`src/rtl/mem_access_ctrl.sv`:
```
// -----------------------------------------------------------------------------
// mem_access_ctrl
//
// Requester-side controller for the pipeline MEM stage. Takes one load or store
// at a time over a valid/ready handshake and drives a simple 32-bit word memory
// (combinational read, write on the rising edge while mem_wmem is high).
// Sub-word stores are done as read-modify-write. Sub-word loads are sign- or
// zero-extended. A programmable wait counter models memory latency.
//
// Parameters
//   MEM_WORDS    memory depth in 32-bit words; byte addresses at or above
//                MEM_WORDS*4 are out of range
//   WAIT_CYCLES  extra cycles spent in WAIT before each access (0..255)
//
// Ports
//   clock       rising-edge clock for all state
//   resetn      asynchronous active-low reset
//   req_valid   request present
//   req_ready   controller idle; accept on req_valid & req_ready at an edge
//   req_we      1 = store, 0 = load
//   req_size    00 byte, 01 half, 10 word, 11 illegal
//   req_signed  loads: 1 = sign-extend, 0 = zero-extend
//   req_addr    byte address
//   req_wdata   store data, right-aligned
//   rsp_valid   one-cycle completion pulse
//   rsp_err     error flag, valid with rsp_valid
//   rsp_rdata   extended load result, held until the next load response
//   mem_addr    word-aligned byte address to memory (0 while idle)
//   mem_wmem    memory write enable
//   mem_wdata   word written to memory
//   mem_rdata   combinational read data for mem_addr
// -----------------------------------------------------------------------------
module mem_access_ctrl #(
  parameter int MEM_WORDS   = 1024,
  parameter int WAIT_CYCLES = 0
) (
  input  logic        clock,
  input  logic        resetn,
  input  logic        req_valid,
  output logic        req_ready,
  input  logic        req_we,
  input  logic [1:0]  req_size,
  input  logic        req_signed,
  input  logic [31:0] req_addr,
  input  logic [31:0] req_wdata,
  output logic        rsp_valid,
  output logic        rsp_err,
  output logic [31:0] rsp_rdata,
  output logic [31:0] mem_addr,
  output logic        mem_wmem,
  output logic [31:0] mem_wdata,
  input  logic [31:0] mem_rdata
);

  typedef enum logic [2:0] {
    S_IDLE,
    S_WAIT,
    S_READ,
    S_WRITE,
    S_RESP
  } state_t;

  localparam logic [1:0] SZ_BYTE = 2'b00;
  localparam logic [1:0] SZ_HALF = 2'b01;
  localparam logic [1:0] SZ_WORD = 2'b10;

  // One bit wider than the address so the limit itself is representable.
  localparam logic [32:0] ADDR_LIMIT = 33'(MEM_WORDS) * 33'd4;
  localparam logic [7:0]  WAIT_INIT  = 8'(WAIT_CYCLES);

  state_t      state_q, state_d;
  logic        we_q;
  logic [1:0]  size_q;
  logic        signed_q;
  logic [31:0] addr_q;
  logic [31:0] wbuf_q;     // store data, becomes the merged word after READ
  logic        err_q;
  logic [7:0]  cnt_q;
  logic [31:0] rdata_q;

  logic        accept;
  logic        req_err;

  // Word stores need no read; everything else starts with a READ.
  function automatic state_t first_access(input logic we, input logic [1:0] size);
    return (we && size == SZ_WORD) ? S_WRITE : S_READ;
  endfunction

  // Replace the addressed lane of the memory word with right-aligned data.
  function automatic logic [31:0] merge_lane(input logic [31:0] old_word,
                                             input logic [31:0] new_data,
                                             input logic [1:0]  size,
                                             input logic [1:0]  lane);
    logic [31:0] w;
    w = old_word;
    case (size)
      SZ_BYTE: begin
        case (lane)
          2'd0: w[7:0]   = new_data[7:0];
          2'd1: w[15:8]  = new_data[7:0];
          2'd2: w[23:16] = new_data[7:0];
          default: w[31:24] = new_data[7:0];
        endcase
      end
      SZ_HALF: begin
        if (lane[1]) w[31:16] = new_data[15:0];
        else         w[15:0]  = new_data[15:0];
      end
      default: w = new_data;
    endcase
    return w;
  endfunction

  // Select the addressed lane and extend it to 32 bits.
  function automatic logic [31:0] extract_lane(input logic [31:0] word,
                                               input logic [1:0]  size,
                                               input logic [1:0]  lane,
                                               input logic        sgn);
    logic [7:0]  b;
    logic [15:0] h;
    logic [31:0] r;
    case (lane)
      2'd0: b = word[7:0];
      2'd1: b = word[15:8];
      2'd2: b = word[23:16];
      default: b = word[31:24];
    endcase
    h = lane[1] ? word[31:16] : word[15:0];
    case (size)
      SZ_BYTE: r = {{24{sgn & b[7]}}, b};
      SZ_HALF: r = {{16{sgn & h[15]}}, h};
      default: r = word;
    endcase
    return r;
  endfunction

  assign accept = req_valid && (state_q == S_IDLE);

  assign req_err = (req_size == 2'b11)
                || (req_size == SZ_HALF && req_addr[0])
                || (req_size == SZ_WORD && req_addr[1:0] != 2'b00)
                || ({1'b0, req_addr} >= ADDR_LIMIT);

  // NOTE: sequential state uses non-blocking assignments so every register
  // samples the pre-edge values of the others, whatever the block order.
  always_ff @(posedge clock or negedge resetn) begin
    if (!resetn) state_q <= S_IDLE;
    else         state_q <= state_d;
  end

  // NOTE: state_d gets a default before the case; without it any path that
  // leaves it unassigned would infer a latch.
  always_comb begin
    state_d = state_q;
    case (state_q)
      S_IDLE: begin
        if (req_valid) begin
          if (req_err)                state_d = S_RESP;
          else if (WAIT_INIT != 8'd0) state_d = S_WAIT;
          else                        state_d = first_access(req_we, req_size);
        end
      end
      S_WAIT:  if (cnt_q <= 8'd1) state_d = first_access(we_q, size_q);
      S_READ:  state_d = we_q ? S_WRITE : S_RESP;
      S_WRITE: state_d = S_RESP;
      S_RESP:  state_d = S_IDLE;
      default: state_d = S_IDLE;
    endcase
  end

  // NOTE: every datapath register is reset, because the outputs built from
  // them have defined values straight out of reset.
  always_ff @(posedge clock or negedge resetn) begin
    if (!resetn) begin
      we_q     <= 1'b0;
      size_q   <= 2'b00;
      signed_q <= 1'b0;
      addr_q   <= 32'd0;
      wbuf_q   <= 32'd0;
      err_q    <= 1'b0;
      cnt_q    <= 8'd0;
      rdata_q  <= 32'd0;
    end else begin
      if (accept) begin
        we_q     <= req_we;
        size_q   <= req_size;
        signed_q <= req_signed;
        addr_q   <= req_addr;
        wbuf_q   <= req_wdata;
        err_q    <= req_err;
        cnt_q    <= WAIT_INIT;
      end

      // Counter saturates at zero rather than wrapping.
      if (state_q == S_WAIT && cnt_q != 8'd0) cnt_q <= cnt_q - 8'd1;

      if (state_q == S_READ) begin
        if (we_q) wbuf_q  <= merge_lane(mem_rdata, wbuf_q, size_q, addr_q[1:0]);
        else      rdata_q <= extract_lane(mem_rdata, size_q, addr_q[1:0], signed_q);
      end
    end
  end

  // Outputs are decoded from state so reset removes them asynchronously.
  assign req_ready = (state_q == S_IDLE);
  assign rsp_valid = (state_q == S_RESP);
  assign rsp_err   = (state_q == S_RESP) && err_q;
  assign rsp_rdata = rdata_q;
  assign mem_wmem  = (state_q == S_WRITE);
  assign mem_addr  = (state_q == S_IDLE) ? 32'd0 : {addr_q[31:2], 2'b00};
  assign mem_wdata = wbuf_q;

endmodule

```
`config.mk`:
```
export PLATFORM = asap7
export DESIGN_NAME = mem_access_ctrl
export DESIGN_NICKNAME = d
export VERILOG_FILES = /design/src/rtl/mem_access_ctrl.sv
export SDC_FILE = /design/constraint.sdc
export NUM_CORES = 1
export LEC_CHECK = 0
export ABC_AREA = 1
export BUFFER_PORTS_ARGS = -buffer_cell BUFx4_ASAP7_75t_R
export CAP_MARGIN = 5
export CORE_UTILIZATION = 30
export CORNER = BC
export DETAILED_ROUTE_END_ITERATION = 10
export GPL_ROUTABILITY_DRIVEN = 0
export GPL_TIMING_DRIVEN = 0
export PLACE_DENSITY = 0.52
export SYNTH_ARGS = -nofsm -noshare
export SYNTH_HDL_FRONTEND = slang
export SYNTH_SLANG_ARGS = --single-unit
```
`constraint.sdc`:
```
# times in ps, capacitances in fF
create_clock -name clock -period 206 [get_ports clock]
set_clock_uncertainty 5 [all_clocks]
set_input_delay 41.2 -clock clock [delete_from_list [all_inputs] [get_ports clock]]
set_output_delay 41.2 -clock clock [all_outputs]
set_load 1 [all_outputs]
```
`asap7_excerpts/config.mk`:
```
# Excerpt of asap7/config.mk
# The design's config.mk overrides what is set with ?=.
export DONT_USE_CELLS          = *x1p*_ASAP7* *xp*_ASAP7*
export DONT_USE_CELLS          += SDF* ICG*
export IO_PLACER_H             ?= M4
export IO_PLACER_V             ?= M5
export PLACE_DENSITY ?= 0.60
export MIN_ROUTING_LAYER       ?= M2
export MIN_CLK_ROUTING_LAYER   ?= M4
export MAX_ROUTING_LAYER       ?= M7
```
`asap7_excerpts/tech.lef`:
```
# Excerpt of asap7/lef/asap7_tech_1x_201209.lef
LAYER M2
  TYPE ROUTING ;
  DIRECTION HORIZONTAL ;
  WIDTH 0.018 ;
  PITCH 0.045 0.036 ;
END M2
LAYER M3
  TYPE ROUTING ;
  DIRECTION VERTICAL ;
  PITCH 0.036 ;
  WIDTH 0.018 ;
END M3
LAYER M4
  TYPE ROUTING ;
  DIRECTION HORIZONTAL ;
  PITCH 0.048 ;
  WIDTH 0.024 ;
END M4
LAYER M5
  TYPE ROUTING ;
  DIRECTION VERTICAL ;
  PITCH 0.048 ;
  WIDTH 0.024 ;
END M5
LAYER M6
  TYPE ROUTING ;
  DIRECTION HORIZONTAL ;
  PITCH 0.064 ;
  WIDTH 0.032 ;
END M6
LAYER M7
  TYPE ROUTING ;
  DIRECTION VERTICAL ;
  PITCH 0.064 ;
  WIDTH 0.032 ;
  TYPE ROUTING ;
  DIRECTION VERTICAL ;
END M7
# Excerpt of asap7/lef/asap7sc7p5t_28_R_1x_220121a.lef
SITE asap7sc7p5t
  CLASS CORE ;
  SIZE 0.054 BY 0.270 ;
END asap7sc7p5t
```
`asap7_excerpts/setRC.tcl`:
```
# Excerpt of asap7/setRC.tcl
# Resistance in kohm and capacitance in fF, per um of wire. Final timing uses extracted values instead.
set_layer_rc -layer M2 -resistance 4.62311E-02 -capacitance 1.84542E-01
set_layer_rc -layer M3 -resistance 3.63251E-02 -capacitance 1.53955E-01
set_layer_rc -layer M4 -resistance 2.03083E-02 -capacitance 1.89434E-01
set_layer_rc -layer M5 -resistance 1.93005E-02 -capacitance 1.71593E-01
set_layer_rc -layer M6 -resistance 1.18619E-02 -capacitance 1.76146E-01
set_layer_rc -layer M7 -resistance 1.25311E-02 -capacitance 1.47030E-01
set_wire_rc -signal -resistance 3.23151E-02 -capacitance 1.73323E-01
set_wire_rc -clock -resistance 5.13971E-02 -capacitance 1.44549E-01
```
`asap7_excerpts/cells.lib`:
```
/* Excerpt of the cell library that the flow read, with its values unchanged. It holds, for a
   selection of cell families, the type with the most total area after synthesis (run 1). It also
   covers part of the worst setup path after synthesis (run 1). Some of that path's arcs have their
   delay table, in full. The other tables are samples, cut to their first index points. All files
   have the units and conditions of the first. Everything else is left out. */
/* asap7/lib/NLDM/asap7sc7p5t_AO_RVT_FF_nldm_211120.lib.gz */
library (asap7sc7p5t_AO_RVT_FF_nldm_211120) {
  delay_model : table_lookup;
  capacitive_load_unit (1,ff);
  leakage_power_unit : "1pW";
  time_unit : "1ps";
  voltage_unit : "1V";
  input_threshold_pct_fall : 50;
  input_threshold_pct_rise : 50;
  nom_temperature : 0;
  nom_voltage : 0.77;
  output_threshold_pct_fall : 50;
  output_threshold_pct_rise : 50;
  slew_lower_threshold_pct_fall : 10;
  slew_lower_threshold_pct_rise : 10;
  slew_upper_threshold_pct_fall : 90;
  slew_upper_threshold_pct_rise : 90;
  operating_conditions (PVT_0P77V_0C) {
    process : 1;
    temperature : 0;
    voltage : 0.77;
  }
  cell (AOI21x1_ASAP7_75t_R) {
    area : 0.11664;
    leakage_power () {
      value : 80.7926;
    }
    pin (Y) {
      direction : output;
      function : "(!A1 * !B) + (!A2 * !B)";
    }
    pin (A1) {
      direction : input;
      capacitance : 1.23979;
      rise_capacitance : 1.22328;
      fall_capacitance : 1.23979;
    }
    pin (A2) {
      direction : input;
      capacitance : 1.08977;
      rise_capacitance : 1.08884;
      fall_capacitance : 1.08977;
    }
    pin (B) {
      direction : input;
      capacitance : 1.24162;
      rise_capacitance : 1.24162;
      fall_capacitance : 1.23913;
    }
  }
}
/* asap7/lib/NLDM/asap7sc7p5t_INVBUF_RVT_FF_nldm_220122.lib.gz */
library (asap7sc7p5t_INVBUF_RVT_FF_nldm_211120) {
  lu_table_template (delay_template_7x7_x1) {
    variable_1 : input_net_transition;
    variable_2 : total_output_net_capacitance;
  }
  cell (BUFx3_ASAP7_75t_R) {
    area : 0.08748;
    pin (Y) {
      direction : output;
      function : "A";
      timing () {
        related_pin : "A";
        timing_sense : positive_unate;
        timing_type : combinational;
        cell_fall (delay_template_7x7_x1) {
          index_1 ("5, 10, 20, 40, 80, 160, 320");
          index_2 ("1.44, 2.88, 5.76, 11.52, 23.04, 46.08, 92.16");
          values ( \
            "12.1753, 13.7857, 16.5021, 21.2998, 30.376, 48.2728, 83.9723", \
            "13.7892, 15.4008, 18.1104, 22.91, 31.9999, 49.9048, 85.5989", \
            "16.8735, 18.4813, 21.196, 26.0084, 35.091, 52.977, 88.6855", \
            "21.4569, 23.1935, 26.0286, 30.9357, 40.0614, 57.9568, 93.6266", \
            "27.9178, 29.7985, 32.795, 37.8172, 47.0131, 64.9496, 100.498", \
            "36.7644, 38.8452, 42.1467, 47.4446, 56.6964, 74.5096, 110.114", \
            "49.6091, 51.953, 55.6697, 61.3955, 71.0156, 88.8578, 124.479" \
          );
        }
      }
    }
    pin (A) {
      direction : input;
      capacitance : 0.693513;
      rise_capacitance : 0.693366;
      fall_capacitance : 0.693513;
    }
  }
  cell (INVx1_ASAP7_75t_R) {
    area : 0.04374;
    pin (Y) {
      direction : output;
      function : "!A";
      timing () {
        related_pin : "A";
        timing_sense : negative_unate;
        timing_type : combinational;
        cell_fall (delay_template_7x7_x1) {
          index_1 ("5, 10, 20, 40, 80, 160, 320");
          index_2 ("0.72, 1.44, 2.88, 5.76, 11.52, 23.04, 46.08");
          values ( \
            "4.69356, 6.37879, 9.72935, 16.3992, 29.7051, 56.2699, 109.458", \
            "5.91043, 7.93671, 11.3697, 17.9746, 31.2557, 57.8164, 110.967", \
            "7.4414, 10.1602, 14.3589, 21.2492, 34.4354, 61.0358, 114.182", \
            "9.35102, 13.0167, 18.6943, 27.2499, 40.9069, 67.4718, 120.526", \
            "11.6061, 16.525, 24.021, 35.6269, 53.035, 80.1167, 133.667", \
            "14.0438, 20.6049, 30.6629, 45.8437, 69.4384, 104.651, 159.314", \
            "15.9662, 24.7547, 38.2493, 58.9832, 90.5531, 137.12, 207.424" \
          );
        }
      }
    }
    pin (A) {
      direction : input;
      capacitance : 0.683716;
      rise_capacitance : 0.683678;
      fall_capacitance : 0.683716;
    }
  }
}
/* asap7/lib/NLDM/asap7sc7p5t_OA_RVT_FF_nldm_211120.lib.gz */
library (asap7sc7p5t_OA_RVT_FF_nldm_211120) {
  lu_table_template (delay_template_7x7_x1) {
    variable_1 : input_net_transition;
    variable_2 : total_output_net_capacitance;
  }
  cell (OAI21x1_ASAP7_75t_R) {
    area : 0.11664;
    pin (Y) {
      direction : output;
      function : "(!A1 * !A2) + (!B)";
      timing () {
        related_pin : "A1";
        timing_sense : negative_unate;
        timing_type : combinational;
        cell_rise (delay_template_7x7_x1) {
          index_1 ("5, 10, 20, 40, 80, 160, 320");
          index_2 ("0.72, 1.44, 2.88, 5.76, 11.52, 23.04, 46.08");
          values ( \
            "7.6241, 9.54004, 13.247, 20.5936, 35.1885, 64.3767, 122.719", \
            "9.12952, 11.0154, 14.7337, 22.0504, 36.7651, 65.9289, 124.215", \
            "11.6419, 13.9745, 17.9575, 25.3339, 39.8842, 68.9281, 127.262", \
            "15.0582, 18.0923, 23.2044, 31.831, 46.4458, 75.3441, 133.735", \
            "19.9028, 23.8258, 30.5066, 41.588, 58.9753, 88.3953, 146.111", \
            "27.3357, 32.2726, 40.6349, 55.1452, 78.124, 113.971, 172.629", \
            "39.0794, 45.3435, 56.0742, 74.0835, 104.022, 150.002, 223.298" \
          );
        }
      }
    }
    pin (A1) {
      direction : input;
      capacitance : 1.23921;
      rise_capacitance : 1.23921;
      fall_capacitance : 1.22492;
    }
    pin (A2) {
      direction : input;
      capacitance : 1.07892;
      rise_capacitance : 1.07761;
      fall_capacitance : 1.07892;
    }
    pin (B) {
      direction : input;
      capacitance : 1.37889;
      rise_capacitance : 1.37827;
      fall_capacitance : 1.37889;
    }
  }
}
/* asap7/lib/NLDM/asap7sc7p5t_SIMPLE_RVT_FF_nldm_211120.lib.gz */
library (asap7sc7p5t_SIMPLE_RVT_FF_nldm_250407) {
  cell (NAND2x1_ASAP7_75t_R) {
    area : 0.08748;
    cell_leakage_power : 73.0228;
    leakage_power () {
      value : 73.0228;
    }
    pin (Y) {
      direction : output;
      function : "(!A) + (!B)";
    }
    pin (A) {
      direction : input;
      capacitance : 1.07898;
      rise_capacitance : 1.07898;
      fall_capacitance : 1.04531;
    }
    pin (B) {
      direction : input;
      capacitance : 1.08055;
      rise_capacitance : 1.07894;
      fall_capacitance : 1.08055;
    }
  }
  cell (NOR2x1_ASAP7_75t_R) {
    area : 0.08748;
    cell_leakage_power : 45.8729;
    leakage_power () {
      value : 45.8729;
    }
    pin (Y) {
      direction : output;
      function : "(!A * !B)";
    }
    pin (A) {
      direction : input;
      capacitance : 1.08944;
      rise_capacitance : 1.05275;
      fall_capacitance : 1.08944;
    }
    pin (B) {
      direction : input;
      capacitance : 1.10419;
      rise_capacitance : 1.10419;
      fall_capacitance : 1.10223;
    }
  }
}
/* asap7/lib/NLDM/asap7sc7p5t_SEQ_RVT_FF_nldm_220123.lib */
library (asap7sc7p5t_SEQ_RVT_FF_nldm_220123) {
  power_lut_template (passive_power_template_7x1) {
    variable_1 : input_transition_time;
  }
  cell (DFFASRHQNx1_ASAP7_75t_R) {
    area : 0.37908;
    leakage_power () {
      value : 190.671;
    }
    pin (QN) {
      direction : output;
      function : "IQN";
    }
    pin (CLK) {
      direction : input;
      capacitance : 0.503152;
      rise_capacitance : 0.503152;
      fall_capacitance : 0.502958;
      internal_power () {
        when : "(!D * !RESETN * !SETN * !QN)";
        rise_power (passive_power_template_7x1) {
          index_1 ("5, 10, 20");
          values ( \
            "0.3345, 0.32966, 0.324972" \
          );
        }
      }
    }
    pin (D) {
      direction : input;
      capacitance : 0.623429;
      rise_capacitance : 0.623429;
      fall_capacitance : 0.620511;
    }
    pin (RESETN) {
      direction : input;
      capacitance : 0.802909;
      rise_capacitance : 0.802909;
      fall_capacitance : 0.800303;
    }
    pin (SETN) {
      direction : input;
      capacitance : 1.16446;
      rise_capacitance : 1.16211;
      fall_capacitance : 1.16446;
    }
    ff (IQN,IQNN) {
      clear : "!SETN";
      clocked_on : "CLK";
      next_state : "!D";
      preset : "!RESETN";
    }
  }
}
```
; ---- Yosys cells after proc, flatten, opt, wreduce, memory -nomap -nowiden
; Cells that the tools add are included.
; Widths: inputs -> output; s select.
[totals]
regBits = 112
output_inout_bits = 100
[op_classes]
addsub = 1
magnitude_cmp = 2
n_eq_ne = 16
muxes = 25
bitwise = 3
reduce_logical = 21
[op_table]
columns = operator, count
row1 = $mux 32, 4
row2 = $pmux 32 s2, 2
row3 = $mux 8, 8
row4 = $mux 16, 3
row5 = $ge 32x13->1 const B, 1
row6 = $pmux 8 s3, 1
row7 = $mux 3, 4
row8 = $pmux 3 s4, 1
row9 = $eq 2x2->1 const B, 4
row10 = $le 8x1->1 const B, 1
row11 = $ne 4x4->1 const B, 2
row12 = $reduce_bool 8->1, 1
row13 = $sub 8x1->8 const B, 1
row14 = $logic_and 1x1->1, 7
row15 = $eq 2x1->1 const B, 3
row16 = $eq 3x2->1 const B, 2
row17 = $reduce_and 2->1, 3
row18 = $logic_not 2->1, 2
row19 = $ne 2x2->1 const B, 2
row20 = $ne 4x2->1 const B, 1
row21 = $reduce_bool 2->1, 2
row22 = $eq 3x1->1 const B, 1
row23 = $eq 3x3->1 const B, 1
row24 = $logic_not 3->1, 1
row25 = 6 further kinds, 10

; ---- Longest topological paths before layout
; Gate-level depths: netlist (run 1).
[logic_depth]
ltp_word = 8
ltp_mapped = 9

; ---- Least setup slack after synthesis (run 1)
; OpenSTA, ideal clock, no wires.
[synth_timing]
path_kind = flip-flop to flip-flop
start = register size_q[0]
end = register wbuf_q[10], in the netlist mem_wdata[10]
setup_ps = 15.2
t_arrival_ps = 202.2
required_ps = 185.8
path_slack_ps = -16.4
stages_incl_launch_ff = 9
path_buffers = 3
synth_period_minus_slack_ps = 222.4
path_cell_list = DFFASRHQNx1 -> INVx1 -> AO21x1 -> BUFx3 -> AND3x1 -> BUFx4f -> AO21x1 -> BUFx3 -> OAI21x1
[synth_between]
elab_chain_cells = 4
word_cells_on_any_way = 8
[synth_lines]
columns = element, line_no
row1 = "start, declared", 73  ; logic [1:0] size_q;
row2 = "start signal, assigned", 186  ; size_q <= req_size;
row3 = $eq 2x1->1 / $logic_not 2->1 (equally long branches), 96  ; case (size)
row4 = $pmux 32 s2, 96
row5 = $mux 32, 198  ; if (we_q) wbuf_q <= merge_lane(mem_rdata, wbuf_q, size_q, addr_q[1:0]);
row6 = $mux 32, 197  ; if (state_q == S_READ) begin
row7 = "end signal, assigned", 189  ; wbuf_q <= req_wdata;
row8 = "end signal, assigned", 198
row9 = "end, declared", 76  ; logic [31:0] wbuf_q;
; Parallel ways exist; a longest one is shown, timed or not.
; A chain may end at the register's enable or synchronous reset.

; ---- Worst setup path in the final report (run 1)
[layout_timing]
start = register state_q[1]
end = output mem_addr[27]
[layout_between]
elab_chain_cells = 2
[layout_lines]
columns = element, line_no
row1 = "start, declared", 71  ; state_t state_q, state_d;
row2 = "start signal, assigned", 148  ; else state_q <= state_d;
row3 = $logic_not 3->1, 210  ; assign mem_addr = (state_q == S_IDLE) ? 32'd0 : {addr_q[31:2], 2'b00};
row4 = $mux 32, 210
row5 = "end, declared", 49  ; output logic [31:0] mem_addr,
; No other way between the ends.

; ---- The excerpt's cells in the synthesized netlist (run 1)
[synth_cell_usage]
columns = lib_cell, count, area_um2
row1 = DFFASRHQNx1, 112, 42.457
row2 = NOR2x1, 112, 9.798
row3 = AOI21x1, 73, 8.515
row4 = NAND2x1, 73, 6.386
row5 = OAI21x1, 53, 6.182
row6 = INVx1, 113, 4.943
row7 = BUFx3, 6, 0.525
row8 = other types (25), 300, 29.743
row9 = all cells, 842, 108.548

; ---- Worst setup path after synthesis (run 1), arc by arc
; OpenSTA, ideal clock, no wires.
[synth_path_start]
path_kind = flip-flop to flip-flop
launch_clk_at_ps = 0.0
[synth_path_arcs]
columns = lib_cell, pins, edge_in_out, in_slew_ps, load_fF, arc_delay_ps, out_arrival_ps
row1 = DFFASRHQNx1, CLK->QN, rise->rise, 0.0, 4.54, 50.4, 50.4
row2 = INVx1, A->Y, rise->fall, 36.9, 5.85, 26.5, 76.9
row3 = AO21x1, A1->Y, fall->fall, 35.1, 0.69, 21.7, 98.6
row4 = BUFx3, A->Y, fall->fall, 7.8, 8.12, 19.4, 118.0
row5 = AND3x1, C->Y, fall->fall, 16.5, 1.09, 16.0, 134.0
row6 = BUFx4f, A->Y, fall->fall, 8.2, 10.43, 19.2, 153.1
row7 = AO21x1, B->Y, fall->fall, 16.2, 0.69, 17.3, 170.4
row8 = BUFx3, A->Y, fall->fall, 7.5, 9.80, 20.7, 191.1
row9 = OAI21x1, A1->Y, fall->rise, 19.2, 0.62, 11.1, 202.2
[synth_capture]
t_arrival_ps = 202.2
required_ps = 185.8
path_slack_ps = -16.4

==> results of run 1 <==
## layout by cell type, fill, tap and decap left out, types with 2 or more instances in the layout
master	synthesis	layout
BUFx4	0	178
DFFASRHQNx1	112	112
TIEHIx1	1	112
INVx1	113	102
NOR2x1	112	83
AO21x1	82	82
AOI21x1	73	73
BUFx2	40	64
BUFx6f	3	63
NAND2x1	73	53
OAI21x1	53	53
BUFx3	6	47
AND3x1	41	38
AND2x2	43	38
NOR2x2	1	30
NAND2x2	6	27
OA21x2	27	27
AOI22x1	13	13
BUFx4f	1	13
AO22x1	11	11
AOI221x1	11	11
INVx2	3	9
BUFx12f	0	9
AND2x4	0	5
INVx5	0	5
AND3x4	0	4
NAND3x1	3	3
INVx4	0	3
XOR2x2	3	3
INVx6	0	2
OAI22x1	2	2
OR2x2	2	2
TIELOx1	1	2
## power groups by stage
stage / logic [mW] / clock network, mW / registers (mW)
floorplan: 0.0625 / 0 / 0.569
global placement: 0.176 / 0 / 0.570
finish: 0.196 / 0.480 / 0.552
global route: 0.205 / 0.509 / 0.552
CTS: 0.195 / 0.490 / 0.551
detailed placement: 0.177 / 0 / 0.570
## worst max-delay path: cells and delay by family (launching register included)
| family | cells | cell delay [ps] |
|---|---|---|
| simple gates | 2 | 36 |
| buf+inv | 3 | 45 |
| flops | 1 | 48 |
## timing repair
item,in CTS,in global routing
cloned,2,9
endpoints found under the hold margin,38,5
resized for setup,113,134
hold buffers,42,5
pin swaps,8,24
setup buffers,29,33
endpoints found under the setup margin,125,119
## cells by family after synthesis
kind of cell	after synthesis
buffers and inverters	167
and+or+nand+nor	284
DFF	112
xor gates and xnor gates	4
AOI/OAI and AO/OA	273
other	2
## metrics by stage
step | instances | power [mW] | hold slack, ps | worst slack, ps | area (um2)
after floorplan | 954 | 0.6313 | 19.30 | -3.873 | 113.9
after global placement | 1293 | 0.7464 | 36.31 | -29.90 | 138.3
after detailed placement | 1293 | 0.7465 | 36.78 | -30.72 | 138.3
after CTS | 1382 | 1.236 | 0.07516 | -39.66 | 149.4
after global routing | 1426 | 1.267 | 0.06756 | -40.88 | 158.6
final | 1426 | 1.228 | 3.032 | -32.05 | 158.6
## cell type report
class                           instances  area (um2)
Fill cell                            1959       199.7
Clock inverter                          5      0.4666
Inverter                              117       5.599
Multi-Input combinational cell        562       60.57
Tap cell                              140       4.082
Clock buffer                           11       1.327
Tie cell                              114       4.986
Timing Repair Buffer                  317       33.18
Buffer                                 48       5.905
Sequential cell                       112       42.46
## layer usage
layer	GRT usage	part of all wire	up-vias	wire length, um
M6	0	0	2	0
M3	0.1869	0.49	520	1665
M5	0.02311	0.036	2	123
M2	0.1976	0.37	5084	1250
M7	0	0	-	0
M1	-	-	3495	-
M4	0.04429	0.11	117	382
## state kept, by name (all words and copies together), names as in the netlist
register,cells
addr_q,32
cnt_q,8
err_q,1
mem_wdata,32
rsp_rdata,32
signed_q,1
size_q,2
state_q,3
we_q,1
## worst paths after layout
kind / startpoint / endpoint / slack, ps
min in group asynchronous: resetn / addr_q[21]$_DFFE_PN0P_ / 8
min: mem_rdata[4] / rsp_rdata[4]$_DFFE_PN0P_ / 3
max reg2reg: state_q[0]$_DFFE_PN0P_ / mem_wdata[23]$_DFFE_PN0P_ / -10
max in group asynchronous: resetn / mem_wdata[9]$_DFFE_PN0P_ / 114
min reg2reg: rsp_rdata[15]$_DFFE_PN0P_ / rsp_rdata[15]$_DFFE_PN0P_ / 37
max: state_q[1]$_DFFE_PN0P_ / mem_addr[27] / -32
==> metrics, run 1 <==
Inserted Diodes=0; post-synthesis compound-gate area fraction=0.2826; I/O pin cnt=203; number of global-route vias before repair=8445; Final Cycle Share=1.156; P_leak=118.3 nW; XOR/XNOR Fraction of Synth Area=0.005910; cell type with the highest aggregate area in the netlist=DFFASRHQNx1; slowest CP cell=DFFASRHQNx1; normalized max-slew margin=0.1401; cells along the critical path=AND3x4, BUFx12f, BUFx12f, NOR2x2, BUFx6f; Placeable Area=358.2 um2; clock root cell=BUFx4; ranking of synthesized cells by area=DFFASRHQNx1, NOR2x1, AOI21x1; Worst-Skew Late Latency=55 ps; post-synth top area share=0.3911; gr usage total=0.09238; Via-to-Cell Ratio=6.466; required time of the worst setup path=160 ps; net load switching power=0.4019 mW; Final Setup Violations=95; final hold violations=0; Num CTS Buffers=9; Worst Hold Class=in2reg; worst slew pin tran=roughly 280 ps; Seq/Total Area, Yosys=0.3911; synth cell count leaders=INVx1, DFFASRHQNx1, NOR2x1; cells after synthesis=842; share of post-route cells with drive strength above 1=0.4145; die boundary height=21.02 um; Synth async-reset ratio=1.000; RSZ-0062 raised after global routing=true; DRT antenna net count=0; reg2reg path depth=10; CTS tree=done; largest net degree at the start of global routing=113; Util after Layout=0.4427; via count=9220; Die Area=441.9 um2; Crit Path Class=reg2out; die width=21.02 um; crit-path max cell delay=48 ps; CTS HTree Levels=3; Area growth syn-to-layout=46.08%; maximum vdd ir drop=just under 5000 uV; Mean Syn Cell Area=0.1289 um2; largest family of logic cells by synthesized area=compound AO/OA/AOI/OAI gates; PortBufs=roughly 200; max-slew violation count=0; crit path max fanout=7; Cell variety after synth=32; Sink Count=between 100 and 150; sequential share of power=0.449; final WL=3422 um; synth warn=1; Synth Flop Type=DFFASRHQNx1; simple-gate area share of the yosys netlist=0.2349; fmax=4.201 GHz; Worst path most repeated cell=BUFx12f; crit path DAT=192 ps; first-pass GRT wire length=4893 um; failing checks=negative setup slack; HPWL after DPL=2589 um; Syn Std Cell Area=108.5 um2; adder-cell share of the synthesized area=0; most common cell in the netlist=INVx1; sw frac=0.3274; Clock Tree Buf Depth=2; drt wl/cell=2.400 um; Startpoint Class=register; Pwr Density=7742 nW/um2; crit end category=output pin; drt first pass iters=4; status=finished, violations left; Clk pwr share=0.391; Seq cells post-synth=112; Pint=0.8257 mW; Iter 0 DRT Violations=150; DRC viols=0; setup TNS=-1164 ps; post-layout minimum cycle time=238.1 ps; combinational share of power=0.160; Max Cap Violations=0; Setup WS post-layout=-32.05 ps; total gr overflow=0; hold-critical path depth=3; clk slew on worst S/H paths=26 ps; nets=1384; Core Rows=70; initial core utilization=0.3030
No activity file was read; power rests on OpenSTA's default activity.
==> run 2: changes to the inputs <==
--- a/config.mk
+++ b/config.mk
@@ -8,8 +8,10 @@
 export ABC_AREA = 1
 export BUFFER_PORTS_ARGS = -buffer_cell BUFx4_ASAP7_75t_R
 export CAP_MARGIN = 5
+export CORE_MARGIN = 0.75
 export CORE_UTILIZATION = 30
 export CORNER = BC
+export CTS_BUF_LIST = BUFx16f_ASAP7_75t_R
 export DETAILED_ROUTE_END_ITERATION = 10
 export GPL_ROUTABILITY_DRIVEN = 0
 export GPL_TIMING_DRIVEN = 0
==> run 2 against run 1 <==
- the flow still finishes with violations (negative setup slack)
- cell area down 2.4%
- non-clock buffer count decreased by 63
- sequential share of layout area increased by 0.66 points
- critical path type unchanged
- largest cell class unchanged
- largest power group is now the clock network
==> metrics, run 2 (synthesized netlist as in run 1, its figures left out) <==
Worst-Skew Late Latency=41 ps (was 55 ps); required time of the worst setup path=160 ps (about the same); Setup WS post-layout=-22.13 ps (was -32.05 ps); nets=1320 (was 1384); Sink Count=112 (unchanged); PortBufs=199 (unchanged); Placeable Area=359.3 um2 (was 358.2 um2); Max Cap Violations=0 (unchanged); Clock Tree Buf Depth=2 (unchanged); hold_buf cts=0 (was 42); normalized max-slew margin=0.6838 (was 0.1401); max-slew violation count=0 (unchanged); status=finished, violations left (unchanged); flop2flop setup slack=-9 ps (was -10 ps); P_leak=112.9 nW (was 118.3 nW); CTS HTree Levels=3 (unchanged); crit path max fanout=5 (was 7); final hold violations=0 (unchanged); CTS tree=done (unchanged); Area growth syn-to-layout=42.55% (was 46.08%); Via-to-Cell Ratio=6.570 (was 6.466); clock root cell=BUFx16f (was BUFx4); final WL=3313 um (was 3422 um); Final Cycle Share=1.107 (was 1.156); DRC viols=0 (unchanged); share of post-route cells with drive strength above 1=0.3813 (was 0.4145); total gr overflow=0 (unchanged); M2 Wirelength=1250 um (unchanged); drt wl/cell=2.432 um (was 2.400 um); Startpoint Class=register (unchanged); drt first pass iters=4 (unchanged); maximum vdd ir drop=6192 uV (was 4891 uV); DRT antenna net count=0 (unchanged); Inserted Diodes=0 (unchanged); number of global-route vias before repair=8188 (was 8445); worst slew pin tran=101.2 ps (was 275.2 ps); failing checks=negative setup slack (unchanged); M3 WL=1612 um (was 1665 um); crit path DAT=182 ps (was 192 ps); Core Rows=70 (unchanged); first-pass GRT wire length=4819 um (was 4893 um); Crit Path Class=reg2out (unchanged); post-layout minimum cycle time=228.1 ps (was 238.1 ps); via count=8949 (was 9220); Final Setup Violations=86 (was 95); PnR Total Power=1.490 mW (was 1.228 mW); Pwr Density=9632 nW/um2 (was 7742 nW/um2); gr usage total=0.09334 (was 0.09238); crit end category=output pin (unchanged); Worst Hold Class=in2async (was in2reg); die boundary height=20.52 um (was 21.02 um); Die Area=421.1 um2 (was 441.9 um2); Fin Hold WS=11.97 ps (was 3.032 ps); initial core utilization=0.3022 (was 0.3030); HPWL after DPL=2522 um (was 2589 um); most frequent cells in the layout=BUFx4, DFFASRHQNx1, TIEHIx1 (unchanged); Iter 0 DRT Violations=135 (was 150); fmax=4.383 GHz (was 4.201 GHz); clk slew on worst S/H paths=12 ps (was 26 ps); I/O pin cnt=203 (unchanged); die width=20.52 um (was 21.02 um); RSZ-0062 raised after global routing=true (unchanged); largest net degree at the start of global routing=113 (unchanged); WL M4=351 um (was 382 um); Num CTS Buffers=9 (unchanged); commonest non-fill, non-tap cell in the layout=BUFx4 (unchanged)
-- run 2: what timing repair did --
action                     CTS  global route
resized for setup           92           107
cloned                       4             8
setup buffers               18            22
setup endpoints to repair  116           111
pin swaps                    5            22
-- run 2: path summary, 6_finish.rpt --
path | start | to | depth (start not counted)
setup / recovery | state_q[0]$_DFFE_PN0P_ | mem_addr[27] | 6
hold / removal | resetn | mem_wdata[24]$_DFFE_PN0P_ | 2
setup reg to reg | state_q[0]$_DFFE_PN0P_ | addr_q[25]$_DFFE_PN0P_ | 10
hold reg to reg | rsp_rdata[0]$_DFFE_PN0P_ | rsp_rdata[0]$_DFFE_PN0P_ | 1
max in group asynchronous | resetn | addr_q[8]$_DFFE_PN0P_ | 3
min in group clock | req_addr[10] | addr_q[10]$_DFFE_PN0P_ | 2
-- run 2: area by class of cell --
class | count | area [um2]
repair buffers | 252 | 27.94
inverters | 117 | 5.482
tie cells | 114 | 4.986
clock buffers | 9 | 2.887
plain buffers | 50 | 6.386
fillers | 1940 | 204.5
clock inverters | 7 | 0.4957
well taps | 140 | 4.082
multi-input cells | 561 | 60.03
flip-flops and latches | 112 | 42.46
-- run 2: critical path, stage by stage, from the launching register on --
cell and delay (ps):
DFFASRHQNx1 43, AND3x1 21, BUFx6f 15, BUFx12f 13, BUFx12f 16, NOR2x1 9
BUFx4f 14
-- run 2: per-layer routing --
metal  up-vias  GRT usage  share of wire
M7           -          0              0
M2        4956     0.2072           0.38
M6           0          0              0
M5           0    0.02587          0.030
M1        3366          -              -
M4         116    0.04051           0.11
M3         511     0.1835           0.49
-- run 2: power by group --
part	internal (mW)	switching, mW	total (mW)
registers	0.556	0	0.556
logic	0.0855	0.0961	0.182
clock network	0.412	0.340	0.753
total	1.05	0.436	1.49
-- run 2: through the flow --
step	cells	setup TNS, ps	util	cell area [um2]	worst slack (ps)
6_report	1362	-830.0	0.4307	154.7	-22.13
5_1_grt	1362	-1438	0.4307	154.7	-31.50
4_1_cts	1331	-686.5	0.4084	146.7	-25.16
3_5_place_dp	1293	-2030	0.3849	138.3	-30.07
3_3_place_gp	1293	-2014	0.3849	138.3	-29.75
2_1_floorplan	954	-30.98	-	113.9	-3.873
==> run 3: changes to the inputs <==
--- a/config.mk
+++ b/config.mk
@@ -15,7 +15,8 @@
 export DETAILED_ROUTE_END_ITERATION = 10
 export GPL_ROUTABILITY_DRIVEN = 0
 export GPL_TIMING_DRIVEN = 0
-export PLACE_DENSITY = 0.52
+export HOLD_SLACK_MARGIN = 10.0
+export PLACE_DENSITY = 0.5
 export SYNTH_ARGS = -nofsm -noshare
 export SYNTH_HDL_FRONTEND = slang
 export SYNTH_SLANG_ARGS = --single-unit
==> constraint.sdc (replaced) <==
# times in ps, capacitances in fF
create_clock -name clock -period 226 [get_ports clock]
set_clock_uncertainty 5 [all_clocks]
set_input_delay 45.2 -clock clock [delete_from_list [all_inputs] [get_ports clock]]
set_output_delay 45.2 -clock clock [all_outputs]
set_load 1 [all_outputs]
==> run 3 against run 2 <==
- global-route usage about the same
- power decreased by 9.4%
- first-iteration DRC count decreased by 3.7%
- core utilization decreased by 1.7 points
- the run still ends with negative setup slack unresolved
- final cell count decreased by 1.5%
- die area unchanged
- sequential share of layout area increased by 1.2 points
- largest power group unchanged
- sequential cell count unchanged
- worst setup slack improved by 15 ps
- critical path depth unchanged
==> metrics, run 3 (synthesized netlist as in run 1, its figures left out) <==
hold_buf cts=0 (unchanged); commonest non-fill, non-tap cell in the layout=BUFx4 (unchanged); post-layout minimum cycle time=about 230 ps; crit-path max cell delay=43 ps (about the same); slowest CP cell=DFFASRHQNx1 (unchanged); failing checks=negative setup slack (unchanged); via count=8875 (was 8949); max-slew violation count=0 (unchanged); cells along the critical path=AND3x1, BUFx6f, BUFx12f, BUFx6f, NOR2x1, BUFx4 (was AND3x1, BUFx6f, BUFx12f, BUFx12f, NOR2x1, BUFx4f); Max Cap Violations=0 (unchanged); largest net degree at the start of global routing=113 (unchanged); Area growth syn-to-layout=36.79% (was 42.55%); drt first pass iters=4 (unchanged); M3 WL=1621 um (was 1612 um); Clock Tree Buf Depth=2 (unchanged); Inserted Diodes=0 (unchanged); crit end category=output pin (unchanged); required time of the worst setup path=176 ps (was 160 ps); Reg-to-Reg End=mem_wdata[10]$_DFFE_PN0P_ (was addr_q[25]$_DFFE_PN0P_); Pwr Density=9095 nW/um2 (was 9632 nW/um2); Final Cycle Share=1.032; Top Layer Used=M5 (unchanged); Worst path most repeated cell=BUFx6f (was BUFx12f); Crit Path Class=reg2out (unchanged); nets=1301 (was 1320); Placeable Area=359.3 um2 (unchanged); Core Rows=70 (unchanged); fillers=2009 (was 1940); PortBufs=199 (unchanged); most frequent cells in the layout=BUFx4, DFFASRHQNx1, TIEHIx1 (unchanged); Num CTS Buffers=9 (unchanged); Worst-Skew Late Latency=41 ps (about the same); Setup crit end=mem_addr[7] (was mem_addr[27]); total gr overflow=0 (unchanged); Util after Layout=0.4133 (was 0.4307); setup TNS=-100.3 ps (was -830.0 ps); fmax=4.286 GHz; die boundary height=20.52 um (unchanged); clk slew on worst S/H paths=18 ps (was 12 ps); HPWL after DPL=2541 um (was 2522 um); RSZ-0062 raised after global routing=true (unchanged); crit path DAT=183 ps (was 182 ps); PnR Total Power=1.350 mW (was 1.490 mW); I/O pin cnt=203 (unchanged); Die Area=421.1 um2 (unchanged); gr usage total=0.09380 (was 0.09334); maximum vdd ir drop=5882 uV (was 6192 uV); post-route insts no fill=1341 (was 1362); M2 Wirelength=1244 um (was 1250 um); reg2reg path depth=9 (was 10); final hold violations=0 (unchanged); post-route design area=148.5 um2 (was 154.7 um2); status=finished, violations left (unchanged); worst slew pin tran=292.7 ps (was 101.2 ps); CTS HTree Levels=3 (unchanged); Cell Count Post-Placement=1293 (unchanged); share of post-route cells with drive strength above 1=0.3455 (was 0.3813); final WL=3279 um (was 3313 um); Sink Count=112 (unchanged); drt wl/cell=2.445 um (was 2.432 um); DRC viols=0 (unchanged); initial core utilization=0.3022 (unchanged); Via-to-Cell Ratio=6.618 (was 6.570); number of global-route vias before repair=8220 (was 8188); Final Setup Violations=21 (was 86); R2R Path Start=size_q[1]$_DFFE_PN0P_ (was state_q[0]$_DFFE_PN0P_); Worst Hold Class=in2reg (was in2async); die width=20.52 um (unchanged); clock root cell=BUFx16f (unchanged); DP Area=137.8 um2 (was 138.3 um2); flop2flop setup slack=7 ps (was -9 ps); Setup WS post-layout=-7.294 ps (was -22.13 ps); Iter 0 DRT Violations=130 (was 135); P_leak=103.8 nW (was 112.9 nW); Startpoint Class=register (unchanged); WL M4=312 um (was 351 um); first-pass GRT wire length=4831 um (was 4819 um); normalized max-slew margin=0.08519 (was 0.6838); CTS tree=done (unchanged); CP startpoint=state_q[2]$_DFFE_PN0P_ (was state_q[0]$_DFFE_PN0P_); DRT antenna net count=0 (unchanged); crit path max fanout=5 (unchanged)
run 3: worst min path at each step:
stage / from / end / depth (start not counted)
after floorplan: resetn / addr_q[0]$_DFFE_PN0P_ / 0
after global placement: rsp_rdata[0]$_DFFE_PN0P_ / rsp_rdata[0]$_DFFE_PN0P_ / 1
after detailed placement: rsp_rdata[0]$_DFFE_PN0P_ / rsp_rdata[0]$_DFFE_PN0P_ / 1
after CTS: req_addr[16] / addr_q[16]$_DFFE_PN0P_ / 2
after global routing: req_addr[3] / addr_q[3]$_DFFE_PN0P_ / 2
final: req_addr[4] / addr_q[4]$_DFFE_PN0P_ / 2
run 3: area by class of cell:
class                      count  area [um2]  share of cell area
clock inverter                 5      0.4228            0.002848
sequential                   112       42.46              0.2859
tap                          140       4.082             0.02749
inverter                     117       5.307             0.03574
clock buffer                   9       2.887             0.01944
multi-input combinational    561       58.33              0.3929
timing repair buffer         233       24.96              0.1681
tie                          114       4.986             0.03358
buffer                        50       5.045             0.03397
run 3: what timing repair did:
action                                  CTS  global route
pin swaps                                 2             3
endpoints found under the setup margin   91            83
gates cloned                              4             1
resized for setup                        79            45
setup buffers                            12            17
endpoints found under the hold margin     0             0
run 3: per-layer routing:
metal	global-route usage	vias up
M7	0	-
M6	0	0
M5	0.02170	0
M4	0.04343	109
M3	0.1907	480
M2	0.2019	4960
M1	-	3326
run 3: power breakdown:
| part | internal, mW | total, mW | switching, mW | leakage (nW) |
|---|---|---|---|---|
| registers | 0.508 | 0.508 | 0 | 12.6 |
| clock network | 0.375 | 0.681 | 0.306 | 3.25 |
| logic | 0.0738 | 0.161 | 0.0873 | 87.9 |
| total | 0.957 | 1.35 | 0.394 | 104 |
run 3: metrics by stage:
| step | hold slack, ps | worst slack [ps] |
|---|---|---|
| after CTS | 14.54 | -11.33 |
| after global placement | 36.74 | -20.86 |
| after floorplan | 23.30 | 3.565 |
| final | 13.74 | -7.294 |
| after detailed placement | 37.08 | -22.13 |
| after global routing | 12.58 | -13.25 |
run 3: critical path, delay by kind of cell, from the launching register on:
kind	cells	cell delay, ps
buffers and inverters	4	67
flip-flops	1	43
AND/OR/NAND/NOR	2	30
